==> src/rtl/math_result_fifo_pkg.sv <==
// rtl/math_result_fifo_pkg.sv - sizing helpers and shared types for the math result fifo
package math_result_fifo_pkg;

  localparam int DEPTH_DEF = 8;

  // Depth must be a power of two so the pointers can wrap naturally.
  function automatic bit is_pow2(input int n);
    return (n >= 2) && ((n & (n - 1)) == 0);
  endfunction

  function automatic int ptr_width(input int depth);
    return $clog2(depth);
  endfunction

  // One extra bit so the level can hold DEPTH itself.
  function automatic int level_width(input int depth);
    return $clog2(depth) + 1;
  endfunction

  localparam int PTR_W = ptr_width(DEPTH_DEF);
  localparam int LVL_W = level_width(DEPTH_DEF);

  typedef logic [LVL_W-1:0] level_t;

endpackage

==> src/rtl/math_computer_output_itf.sv <==
// rtl/math_computer_output_itf.sv - result handshake between the math core and its consumers
`ifndef DATASIZE
`define DATASIZE 32
`endif

interface math_computer_output_itf;
  logic [`DATASIZE-1:0] result;
  logic                 valid;
  logic                 ready;

  modport master (output result, output valid, input ready);
  modport slave  (input result, input valid, output ready);
endinterface

==> src/rtl/math_fifo_mem.sv <==
// rtl/math_fifo_mem.sv - DEPTH x WIDTH storage, one write port, one asynchronous read port
module math_fifo_mem #(
  parameter int DEPTH = 8,
  parameter int WIDTH = 32
) (
  input  logic                     clk,
  input  logic                     we_i,
  input  logic [$clog2(DEPTH)-1:0] waddr_i,
  input  logic [WIDTH-1:0]         wdata_i,
  input  logic [$clog2(DEPTH)-1:0] raddr_i,
  output logic [WIDTH-1:0]         rdata_o
);

  logic [WIDTH-1:0] mem_q [DEPTH];

  // Storage is deliberately not reset; occupancy tracking decides what is meaningful.
  always_ff @(posedge clk) begin
    if (we_i) mem_q[waddr_i] <= wdata_i;
  end

  assign rdata_o = mem_q[raddr_i];

endmodule

==> src/rtl/math_result_fifo.sv <==
// rtl/math_result_fifo.sv - first-word-fall-through result buffer behind the math core
`ifndef DATASIZE
`define DATASIZE 32
`endif

module math_result_fifo
  import math_result_fifo_pkg::*;
#(
  parameter int DEPTH = DEPTH_DEF
) (
  input  logic                       clk,
  input  logic                       rst_n,
  math_computer_output_itf.slave     res_in,
  math_computer_output_itf.master    res_out,
  output logic [$clog2(DEPTH):0]     level,
  output logic [$clog2(DEPTH):0]     peak_level,
  output logic [31:0]                total_count
);

  localparam int DW = `DATASIZE;
  localparam int PW = ptr_width(DEPTH);
  localparam int LW = level_width(DEPTH);

  if (!is_pow2(DEPTH)) begin : g_bad_depth
    $error("math_result_fifo: DEPTH must be a power of two >= 2");
  end

  logic          ready_en_q;
  logic [PW-1:0] wr_ptr_q, rd_ptr_q;
  logic [LW-1:0] level_q, level_d;
  logic [LW-1:0] peak_q, peak_d;
  logic [31:0]   total_q;
  logic          in_ready, push, pop;
  logic [DW-1:0] head;

  // Ready depends only on registered state, never on the consumer's ready.
  assign in_ready       = ready_en_q && (level_q != LW'(DEPTH));
  assign push           = res_in.valid && in_ready;
  assign pop            = res_out.valid && res_out.ready;
  assign res_in.ready   = in_ready;
  assign res_out.valid  = (level_q != '0);
  assign res_out.result = head;
  assign level          = level_q;
  assign peak_level     = peak_q;
  assign total_count    = total_q;

  math_fifo_mem #(.DEPTH(DEPTH), .WIDTH(DW)) u_mem (
    .clk     (clk),
    .we_i    (push),
    .waddr_i (wr_ptr_q),
    .wdata_i (res_in.result),
    .raddr_i (rd_ptr_q),
    .rdata_o (head)
  );

  // Next occupancy and high-water mark.
  always_comb begin
    level_d = level_q;
    if (push && !pop)      level_d = level_q + LW'(1);
    else if (pop && !push) level_d = level_q - LW'(1);
    peak_d = (level_d > peak_q) ? level_d : peak_q;
  end

  // Pointer, occupancy and statistics registers.
  always_ff @(posedge clk or negedge rst_n) begin
    if (!rst_n) begin
      ready_en_q <= 1'b0;
      wr_ptr_q   <= '0;
      rd_ptr_q   <= '0;
      level_q    <= '0;
      peak_q     <= '0;
      total_q    <= '0;
    end else begin
      ready_en_q <= 1'b1;
      if (push) begin
        wr_ptr_q <= wr_ptr_q + PW'(1);
        total_q  <= total_q + 32'd1;
      end
      if (pop) rd_ptr_q <= rd_ptr_q + PW'(1);
      level_q <= level_d;
      peak_q  <= peak_d;
    end
  end

  a_no_push_full: assert property (@(posedge clk) disable iff (!rst_n)
    !(push && (level_q == LW'(DEPTH))));
  a_no_pop_empty: assert property (@(posedge clk) disable iff (!rst_n)
    !(pop && (level_q == '0)));
  a_level_range: assert property (@(posedge clk) disable iff (!rst_n)
    level_q <= LW'(DEPTH));
  a_in_stable: assert property (@(posedge clk) disable iff (!rst_n)
    (res_in.valid && !res_in.ready) |=> $stable(res_in.result));

endmodule

==> src/flat_wrapper.sv <==
// flat-port wrapper written by rule: the top's interface ports become plain ports
module math_result_fifo_flat import math_result_fifo_pkg::*;
#(
  parameter int DEPTH = DEPTH_DEF
)
  (clk, rst_n, level, peak_level, total_count, res_in_result, res_in_valid, res_in_ready, res_out_result, res_out_valid, res_out_ready);
  math_computer_output_itf res_in_i ();
  math_computer_output_itf res_out_i ();
  input  logic clk;
  input  logic rst_n;
  output logic [$clog2(DEPTH):0] level;
  output logic [$clog2(DEPTH):0] peak_level;
  output logic [31:0] total_count;
  input wire logic [$bits(res_in_i.result)-1:0] res_in_result;
  input wire logic [$bits(res_in_i.valid)-1:0] res_in_valid;
  output wire logic [$bits(res_in_i.ready)-1:0] res_in_ready;
  output wire logic [$bits(res_out_i.result)-1:0] res_out_result;
  output wire logic [$bits(res_out_i.valid)-1:0] res_out_valid;
  input wire logic [$bits(res_out_i.ready)-1:0] res_out_ready;
  assign res_in_i.result = res_in_result;
  assign res_in_i.valid = res_in_valid;
  assign res_in_ready = res_in_i.ready;
  assign res_out_result = res_out_i.result;
  assign res_out_valid = res_out_i.valid;
  assign res_out_i.ready = res_out_ready;
  math_result_fifo #(.DEPTH(DEPTH)) u_core (.clk(clk), .rst_n(rst_n), .res_in(res_in_i), .res_out(res_out_i), .level(level), .peak_level(peak_level), .total_count(total_count));
endmodule
==> config.mk <==
export PLATFORM = ihp-sg13g2
export DESIGN_NAME = math_result_fifo_flat
export DESIGN_NICKNAME = d
export VERILOG_FILES = /design/src/rtl/math_result_fifo_pkg.sv /design/src/rtl/math_computer_output_itf.sv /design/src/rtl/math_fifo_mem.sv /design/src/rtl/math_result_fifo.sv /design/src/flat_wrapper.sv
export SDC_FILE = /design/constraint.sdc
export NUM_CORES = 1
export LEC_CHECK = 0
export BUFFER_PORTS_ARGS = -buffer_cell sg13g2_buf_2
export CORE_AREA = 17 17 266 269
export CTS_BUF_LIST = sg13g2_buf_4 sg13g2_buf_8
export CTS_CLUSTER_SIZE = 7
export DETAILED_ROUTE_END_ITERATION = 12
export DIE_AREA = 0 0 283 286
export HOLD_SLACK_MARGIN = 0.02
export PLACE_DENSITY = 0.66
export SYNTH_ARGS = -nofsm -noshare
export SYNTH_HDL_FRONTEND = slang
export SYNTH_SLANG_ARGS = --single-unit
==> constraint.sdc <==
create_clock -name clk -period 3.3 [get_ports clk]
set_clock_uncertainty 0.15 [all_clocks]
set_input_delay 0.33 -clock clk [delete_from_list [all_inputs] [get_ports clk]]
set_output_delay 0.33 -clock clk [all_outputs]
set_load 0.02 [all_outputs]
Word-level counts from Yosys, hierarchy flattened:

Memories as Yosys holds them, arrays and structs flattened.
Cells that the tools add are included.

* flip-flop bits (word level): 47
* bits in writable memories: 256
* bits of input ports: 36
* output and inout bits: 74
* logic and storage cells: 26
* memories kept: 1

* add/sub/neg operators: 5
* $lt $le $gt $ge: 1
* equal/unequal tests: 1
* muxes and demuxes: 4
* reductions and logical operators: 8

Memories
* u_core.u_mem.mem_q: words 8, width 32, read ports 1, clocked after Yosys merged registers in 0, wr ports 1, RTL line math_fifo_mem.sv:14 `logic [WIDTH-1:0] mem_q [DEPTH];`

Operators with widths (count)
* $add A32 B1 Y32 const B: 1
* $mux W4: 2
* $add A3 B1 Y3 const B: 2
* $logic_and A1 B1 Y1: 5
* $add A4 B1 Y4 const B: 1
* $gt A4 B4 Y1: 1
* $ne A4 B4 Y1 const B: 1
* $reduce_bool A4 Y1: 1
* $sub A4 B1 Y4 const B: 1
* $logic_not A1 Y1: 2
* $mux W1: 2

Logic depth before layout (Yosys ltp):

Gate-level depths: netlist of run 1.

* depth in word-level cells: 8
* gate-level depth with buffers: 10
* mapped depth without buffers: 6

By module:

A second synthesis of run 1 with hierarchy kept.

* cells, all modules: 919
* area, all modules: 25662.8 µm²

By module, submodules not included
* math_fifo_mem: times used 1, cells each 700, area an instance 21509.7 µm², seq. area each 12541.1 µm²
* math_result_fifo: times used 1, cells each 219, area an instance 4153.0 µm², seq. area each 2302.5 µm²

Worst setup path before layout of run 1:

Ideal clock, no wire load.

* kind: flip-flop to output port
* from: register u_core.rd_ptr_q[0]
* to: output port res_out_result[10]
* arrival time: 1.246 ns
* data required time: 2.820 ns
* path slack: 1.574 ns
* cell stages (with the launch flop): 6
* path buffers: 3
* cell sequence: dfrbpq_1 -> buf_1 -> buf_1 -> buf_2 -> mux4_1 -> mux2_1

* word-level cells in the longest chain between the ends: 1

RTL lines
* from (decl): RTL line math_result_fifo.sv:29 `logic [PW-1:0] wr_ptr_q, rd_ptr_q;`
* from (signal assigned): RTL line math_result_fifo.sv:79 `if (pop) rd_ptr_q <= rd_ptr_q + PW'(1);`
* $mem_v2 Z8 W32
* to (decl): RTL line flat_wrapper.sv:17 `output wire logic [$bits(res_out_i.result)-1:0] res_out_result;`

Every way passes these cells.

Worst setup path in the final report of run 1:

* from: register u_core.rd_ptr_q[0]
* to: output port res_out_result[19]

The elaborated chain is that of the path after synthesis.

==> qor.yml, run 1 <==
outcome: "complete, no violations"
fin_area_sq_um: 29110
ys_seq_area_frac: 0.5889
crit_path_max_fanout: 8
tightest_slew_ps: 661.6
path_cells: "buf_4 > buf_2 > buf_2 > mux4_1 > mux2_1 > buf_2"
first_pass_iters: 4
postCtsSetupBuffers: 0
synth.distinct_cells: 39
cts_tree: "done"
yosysWarnings: 1
start_kind: "register"
hp-class: "in2async"
tap_cells: 0
rsz0062_at_grt: "no"
p_leak_uw: 2.244
synth_cells: 921
vias: 7716
antenna_found_initial: 0
fin_nets: 1355
metal2_usage: 0.1570
r2r_start: "u_core.level[0]$_DFF_PN0_"
hpwl_mm: 30.52
clockBufferDepth: 3
final_common_cell: "dfrbpq_1"
io_buffers: 109
netlist_area_sq_um: 25210
finalSetupViolCount: 0
io_pins: 110
total_power_uw: 13900
max_stage_delay_ps: 300
cp_common_cell: "buf_2"
fillers: 3405
cts_hold_buffers: 0
post-route-period-util: 0.6894
grt_pass1_vias: 8712
ys_seq_elements: 303
cts_made_buffers: 53
drv_fanout: 0
ctsResizeCount: 0
drcViolationCount: 0
clock_latency_ps: 290
drv_slew: 0
cap_violations: 0
cts-htree-levels: 3
die-height_microns: 286
cp.depth: 6
startpoint: "u_core.rd_ptr_q[0]$_DFFE_PN0P_"
cp_slowest_cell: "dfrbpq_1"
path_class: "reg2out"
power.density_nw_per_um2: 477.5
grtUsagemetal3: 0.1149
fmax_ghz: 0.4395
internal_power_uw: 10830
layout_common_cells: "dfrbpq_1 (303), mux2_1 (289), tiehi (257), buf_2 (115), buf_1 (65)"
initial_core_util: 0.4063
synth.area.top_cells: "dfrbpq_1 (59%), mux2_1 (21%), mux4_1 (9.7%)"
ant_nets: 0
die_w_microns: 283
grt_use_metal4: 0
post_drt_wl_per_cell_microns: 31.26
period_minus_slack_ps: 2275
comb_power_share: 0.280
overflow: 0
tns_ps: 0
irDropWorstVdd_v: 0.004347
synth_top_area_frac: 0.5889
synth_area_leader_cell: "dfrbpq_1"
critical-path-top-delay-family: "buffers and inverters"
netSwitchingPower_uw: 3071
rows: 66
drtIter0Drc: 245
n_antenna_cell: 0
worstPathArrival_ps: 1800
clkPwrFrac: 0.159
syn_avg_cell_area_sq_um: 27.37
busiest_layer: "Metal2"
swShare: 0.2209
seqPwrFrac: 0.561
routed_wl_mm: 41.33
placed_cell_area_sq_um: 27760
cts_sinks: 303
clk_pin_slew_ps: 30
hold_violations: 0
grt_max_degree: 9
r2r_cells: 7
fp.dieArea_sq_um: 80940
critPathBufInv: 4
grt_usage: 0.06692
ctsRootBufferMaster: "buf_8"
drive_gt1_frac: 0.1392
grt_pass1_wl_mm: 63.40
vias_per_cell: 5.837
holdWs_ps: 120.0
cp.required_ps: 2820
coreArea_sq_um: 62030
place.gp.congestion: 0.5115
slew_headroom: 0.7361
area_delta_synth_final_pct: 15.51
cp-end-kind: "primary output"
-- synth_stat cells, drive strengths merged --
library cell and number:
nand3b 3, or4 2, dfrbpq 303, a221oi 3
nor2b 4, buf 94, and4 7, nand2 17
o21ai 6, a21oi 5, a22oi 1, mux4 64
nor4 6, mux2 290, and3 3, nand2b 1
xor2 10, nand4 10, and2 7, or2 1
nor2 12, or3 2, inv 19, nand3 14
nor3 4, xnor2 28, a21o 4, tiehi 1
-- per-layer routing --
layer   wire [microns]  vias to the layer above
Metal5               0                        -
Metal4             170                        0
Metal3           19680                       32
Metal2           21480                     3502
Metal1               -                     4182
-- final timing paths --
path / slack [ps] / to
worst max-delay path: 1020 / res_out_result[19]
worst max register to register: 1390 / u_core.total_count[30]$_DFFE_PN0P_
worst min-delay path: 120 / u_core.total_count[13]$_DFFE_PN0P_
min in group clk: 130 / u_core.total_count[31]$_DFFE_PN0P_
worst min register to register: 130 / u_core.total_count[31]$_DFFE_PN0P_
max in group asynchronous: 2070 / u_core.level[1]$_DFF_PN0_
-- flip-flops by register name (all words and copies together), names as in the netlist --
register            count
u_core.rd_ptr_q         3
u_core.level            4
u_core.total_count     32
u_core.ready_en_q       1
u_core.peak_level       4
u_core.u_mem.mem_q    256
u_core.wr_ptr_q         3
-- cells by family (layout without fill, tap and decap cells) --
group	Yosys count	count (layout)	share of synthesized area
xor gates and xnor gates	38	38	0.02188
other	1	257	0.0002879
and+or+nand+nor	93	93	0.03779
muxes	354	354	0.3056
buffers and inverters	113	258	0.03722
AOI/OAI and AO/OA	19	19	0.008349
DFF	303	303	0.5889
-- power groups by stage --
stage / Clock (uW) / Combinational [uW] / Sequential, uW
2_1_floorplan: 0 / 3070 / 7610
3_3_place_gp: 0 / 3920 / 7840
3_5_place_dp: 0 / 3950 / 7870
4_1_cts: 2240 / 3980 / 7820
5_1_grt: 2370 / 4220 / 7940
6_report: 2210 / 3900 / 7800
-- through the flow --
| step | instances | util | setup slack [ps] |
|---|---|---|---|
| final | 1322 | 0.4693 | 1025 |
| after global routing | 1322 | 0.4693 | 887.9 |
| after CTS | 1322 | 0.4693 | 962.8 |
| after detailed placement | 1264 | 0.4475 | 1270 |
| after global placement | 1264 | 0.4475 | 1291 |
| after floorplan | 1177 | - | 1574 |
-- final cells by class --
cell class                      instances  area, sq um  share of cell area
Tie cell                              257         1865             0.06407
Clock inverter                          1        10.89           0.0003739
Inverter                               19        103.4            0.003552
Sequential cell                       303        14840              0.5098
Multi-Input combinational cell        504         9417              0.3234
Clock buffer                           57         1344             0.04618
Timing Repair Buffer                  181         1530             0.05254
Power figures use the tool's default switching activity.
==> inputs of run 2 (changes only) <==
PLACE_DENSITY = 0.68   (was 0.66)
clock period = 1.9 ns   (was 3.3 ns; I/O delays follow)
==> run 2 against run 1 <==
  * Sequential power increased by 73%
  * Core utilization increased by 1.4 points
  * Sequential share of layout area decreased by 1.5 points
  * Design area increased by 3.0%
  * Critical path type unchanged
  * Highest routed layer unchanged
==> qor.yml, run 2 (same netlist as run 1, synthesis figures left out) <==
outcome: "complete, no violations"
io_buffers: 109
grt_usage: 0.06757
drv_fanout: 0
fmax_ghz: 0.5642
path_cells: "buf_8 > buf_4 > buf_4 > mux4_1 > mux2_1 > buf_2"
cp_common_cell: "buf_4"
hp-class: "in2reg"
tightest_slew_ps: 339.2
total_power_uw: 24360
place_inst: 1284
clk_pin_slew_ps: 30
rsz0062_at_grt: "no"
drv_slew: 0
overflow: 0
p_leak_uw: 2.204
fin_nets: 1409
min-delay-start: "res_in_valid"
routedLengthmetal2_mm: 22.11
max_stage_delay_ps: 260
wl_metal4_microns: 304
busiest_layer: "Metal2"
drive_gt1_frac: 0.1584
cp_slowest_cell: "mux4_1"
path_class: "reg2out"
grt_max_degree: 9
grt_pass1_vias: 9041
irDropWorstVdd_v: 0.01354
postCtsSetupBuffers: 0
cts-htree-levels: 3
die-height_microns: 286
regMostFlops: "u_core.u_mem.mem_q"
vias: 7930
hpwl_mm: 30.73
grtUsagemetal3: 0.1140
fp.dieArea_sq_um: 80940
grt_pass1_wl_mm: 64.32
clockBufferDepth: 3
cp-end-kind: "primary output"
tap_cells: 0
final_common_cell: "dfrbpq_1"
start_kind: "register"
antenna_found_initial: 0
die_w_microns: 283
layout_common_cells: "dfrbpq_1 (303), mux2_1 (289), tiehi (257), buf_2 (136), mux4_1 (64)"
post-route-period-util: 0.9328
largest_register_ffs: 256
n_antenna_cell: 0
power.density_nw_per_um2: 812.3
io_pins: 110
r2r_start: "u_core.level[0]$_DFF_PN0_"
fin_area_sq_um: 29990
drcViolationCount: 0
area_delta_synth_final_pct: 18.99
drtIter0Drc: 256
ant_nets: 0
place.gp.congestion: 0.4968
post_drt_wl_per_cell_microns: 30.23
fillers: 3377
cp.required_ps: 1560
finalSetupViolCount: 0
cap_violations: 0
cts_sinks: 303
worstPathArrival_ps: 1430
hold_violations: 0
placed_cell_area_sq_um: 28060
routed_wl_mm: 41.60
startpoint: "u_core.rd_ptr_q[0]$_DFFE_PN0P_"
period_minus_slack_ps: 1772
ctsRootBufferMaster: "buf_8"
tns_ps: 0
clock_latency_ps: 290
wl_metal3_mm: 19.18
first_pass_iters: 4
cts_made_buffers: 53
initial_core_util: 0.4063
cts_tree: "done"
vias_per_cell: 5.763
rows: 66
stdcell_count: 1376
metal2_usage: 0.1611
grt_use_metal4: 0
coreArea_sq_um: 62030
crit_path_max_fanout: 8
slew_headroom: 0.8647
-- run 2: per-layer routing --
metal | share of wire | vias to the layer above
Metal5 | 0 | -
Metal4 | 0.0073 | 0
Metal3 | 0.46 | 35
Metal2 | 0.53 | 3602
Metal1 | - | 4293
-- run 2: critical path, delay by kind of cell, from the launching register on --
kind / cells / cell delay, ps
buffers and inverters: 4 / 520
flip-flops: 1 / 230
multiplexers: 2 / 380
-- run 2: final timing paths --
kind                                                 endpoint  slack (ps)  depth (start not counted)
hold reg to reg            u_core.total_count[31]$_DFFE_PN0P_         130                          1
min in group asynchronous  u_core.total_count[21]$_DFFE_PN0P_         350                          2
hold / removal              u_core.total_count[0]$_DFFE_PN0P_         110                          4
max in group asynchronous         u_core.ready_en_q$_DFF_PN0_         770                          4
setup / recovery                            res_out_result[4]         130                          6
setup reg to reg           u_core.u_mem.mem_q[7][8]$_DFFE_PP_         200                          6
-- run 2: timing repair --
item	in CTS	in global routing
hold buffers	34	0
endpoints found under the setup margin	0	15
resized for setup	0	6
hold endpoints to repair	261	0
-- run 2: power by group --
group          internal [uW]  switching, uW  total [uW]
Combinational           4280           2720        7000
Clock                   2210           1640        3850
Sequential             12500           1040       13500
Total                  19000           5390       24400
-- run 2: layout make-up --
class	count	area [sq um]	share of cell area
clock buffers	57	1344	0.04483
clock inverters	1	10.89	0.0003630
repair buffers	235	2408	0.08028
multi-input cells	504	9417	0.3140
inverters	19	103.4	0.003448
tie cells	257	1865	0.06219
flip-flops and latches	303	14840	0.4949
-- run 2: stage by stage --
step | utilization | worst slack (ps) | hold slack (ps)
2_1_floorplan | - | 270.5 | 137.0
3_3_place_gp | 0.4524 | 197.6 | 127.2
3_5_place_dp | 0.4524 | 158.4 | 121.1
4_1_cts | 0.4832 | 14.90 | 77.87
5_1_grt | 0.4835 | 6.238 | 101.9
6_report | 0.4835 | 127.7 | 108.9
==> inputs of run 3 (changes only) <==
CORE_AREA = 17 17 269 272   (was 17 17 266 269)
CTS_CLUSTER_SIZE = 4   (was 7)
DIE_AREA = 0 0 286 289   (was 0 0 283 286)
MAX_ROUTING_LAYER = Metal4   (was unset)
SYNTH_HIERARCHICAL = 1   (was unset)
==> run 3 against run 2 <==
  * The run now ends with fanout limit unresolved
  * Clock-buffer cell count grew 40
  * Largest cell class unchanged
  * Wire length grew 2.5%
  * Total power grew 9.1%
  * Sequential power is essentially flat
  * Core utilization grew 1.5 points
  * Via count grew 2.3%
==> qor.yml, run 3 <==
post-route-period-util: 0.9363
hp-class: "in2reg"
path_class: "reg2out"
synth.area.mux_share: 0.3046
clock_latency_ps: 330
post_drt_wl_per_cell_microns: 29.80
synth.area.top_cells: "dfrbpq_1 (58%), mux2_1 (16%), mux4_1 (9.5%)"
grt_max_degree: 17
drv_fanout: 1
synthTopCellsByCount: "dfrbpq_1 (303), mux2_1 (226), mux2_2 (64), mux4_1 (64), buf_1 (40)"
synth_comb_area_leader: "multiplexers"
place.gp.congestion: 0.6313
violations: "fanout limit"
cts_made_buffers: 93
fin_nets: 1464
hold_violations: 0
ctsRootBufferMaster: "buf_8"
synth_compound_area_frac: 0.01025
drtIter0Drc: 276
synth_top_area_frac: 0.5784
initial_core_util: 0.4090
power.density_nw_per_um2: 850.0
hpwl_mm: 31.05
tightest_slew_ps: 330.1
cp.required_ps: 1560
crit_path_max_fanout: 8
cts-htree-levels: 4
timing.rr.end: "u_core/u_mem/mem_q[7][10]$_DFFE_PP_"
r2r_cells: 7
clk_pin_slew_ps: 20
die-height_microns: 289
rsz0062_at_grt: "no"
crit_end: "res_out_result[20]"
start_kind: "register"
largest_register_ffs: 256
routed_wl_mm: 42.64
first_pass_iters: 4
drv_slew: 0
grt_pass1_vias: 9223
final_common_cell: "dfrbpq_1"
tns_ps: 0
fmax_ghz: 0.5622
r2r_start: "u_core/level[1]$_DFF_PN0_"
startpoint: "u_core/rd_ptr_q[1]$_DFFE_PN0P_"
synth_flop_cell: "dfrbpq_1"
synth_cells: 919
slew_headroom: 0.8684
grt_usage: 0.09407
layout_common_cells: "dfrbpq_1 (303), tiehi (257), mux2_1 (226), buf_2 (131), buf_8 (107)"
area_delta_synth_final_pct: 21.90
coreArea_sq_um: 62750
synthSimpleGateAreaFrac: 0.03775
clockBufferDepth: 3
netlist_area_sq_um: 25660
cap_violations: 0
ys_seq_area_frac: 0.5784
drcViolationCount: 0
ant_nets: 0
total_power_uw: 26590
antenna_found_initial: 0
irDropWorstVdd_v: 0.008223
cp-end-kind: "primary output"
overflow: 0
rrSetupSlack_ps: 160
fillers: 3335
vias: 8110
n_antenna_cell: 0
regMostFlops: "u_core/u_mem/mem_q"
die_w_microns: 286
period_minus_slack_ps: 1779
tap_cells: 0
outcome: "complete, but fails checks"
synth-xor-area-share: 0.02206
rows: 66
cts_tree: "done"
fp.dieArea_sq_um: 82650
synth.distinct_cells: 37
drive_gt1_frac: 0.2285
io_buffers: 109
worstPathArrival_ps: 1440
finalSetupViolCount: 0
syn_avg_cell_area_sq_um: 27.92
yosysMostFrequentCell: "dfrbpq_1"
grt_pass1_wl_mm: 66.51
vias_per_cell: 5.667
io_pins: 110
synth_area_leader_cell: "dfrbpq_1"
yosysWarnings: 5
cts_sinks: 303
p_leak_uw: 2.206
ys_seq_elements: 303
[run 3: cell types whose count changed in the layout (fill, tap and decap cells not counted), moves of 4 or more]
cell / previous run / this run
buf_8: 62 / 107
a21oi_1: 4 / 8
buf_4: 9 / 13
nand2_1: 16 / 22
mux2_1: 289 / 226
and2_1: 7 / 11
mux2_2: 1 / 64
inv_1: 19 / 12
buf_2: 136 / 131
nand2b_1: 1 / 6
and4_1: 7 / 3
[run 3: where the power goes]
part | switching (uW) | internal [uW]
sequential | 1020 | 12500
clock | 1980 | 3730
combinational | 2810 | 4500
total | 5810 | 20800
[run 3: final cells by class]
cell class              count  area [sq um]  share of cell area
repair buffers            242          2589             0.08276
inverters                  12         78.02            0.002494
multi-input cells         519          9614              0.3073
tie cells                 257          1865             0.05962
clock buffers              97          2288             0.07314
flip-flops and latches    303         14840              0.4745
clock inverters             1         5.443           0.0001740
[run 3: worst min path at each step]
| stage | from | to | slack [ps] | cells after the start |
|---|---|---|---|---|
| after CTS | res_out_ready | u_core/level[3]$_DFF_PN0_ | 60 | 4 |
| final | res_out_ready | u_core/level[3]$_DFF_PN0_ | 90 | 4 |
| after global placement | u_core/total_count[31]$_DFFE_PN0P_ | u_core/total_count[31]$_DFFE_PN0P_ | 130 | 1 |
| after detailed placement | u_core/total_count[31]$_DFFE_PN0P_ | u_core/total_count[31]$_DFFE_PN0P_ | 120 | 1 |
| after floorplan | u_core/rd_ptr_q[1]$_DFFE_PN0P_ | u_core/rd_ptr_q[1]$_DFFE_PN0P_ | 120 | 1 |
| after global routing | res_out_ready | u_core/level[3]$_DFF_PN0_ | 60 | 4 |
[run 3: metal layers]
| metal | vias up | GRT usage | wire (microns) |
|---|---|---|---|
| Metal1 | 4410 | - | - |
| Metal2 | 3675 | 0.1644 | 23590 |
| Metal3 | 25 | 0.1133 | 18920 |
| Metal4 | 0 | 0 | 135 |
| Metal5 | - | - | 0 |
[run 3: critical path, cell delays in order, from the launching register on]
cell	delay (ps)
dfrbpq_1	270
buf_8	140
buf_2	150
buf_1	150
mux4_1	160
mux2_1	120
buf_2	110
[run 3: timing repair]
action | in CTS | in global routing
hold buffers | 33 | 0
setup endpoints to repair | 4 | 15
setup buffers | 0 | 0
pin swaps | 0 | 0
resized for setup | 2 | 9
gates cloned | 0 | 0
endpoints found under the hold margin | 258 | 0
[run 3: cell families (layout without fill, tap and decap cells)]
group	count (synthesis)	after routing
AO/OA/AOI/OAI	25	25
XOR/XNOR	39	39
buffers and inverters	95	352
flip-flops	303	303
multiplexers	354	354
other	2	257
AND/OR/NAND/NOR	101	101
[run 3: stage by stage]
step                      hold slack [ps]  setup slack [ps]  cell area, sq um  utilization  instances
after global routing                58.38             1.215             31280       0.4986       1431
after global placement              128.5             167.3             28420       0.4529       1300
final                               89.41             121.1             31280       0.4986       1431
after floorplan                     119.7             37.68             27510            -       1174
after CTS                           57.45             1.843             31260       0.4981       1431
after detailed placement            124.3             147.6             28420       0.4529       1300
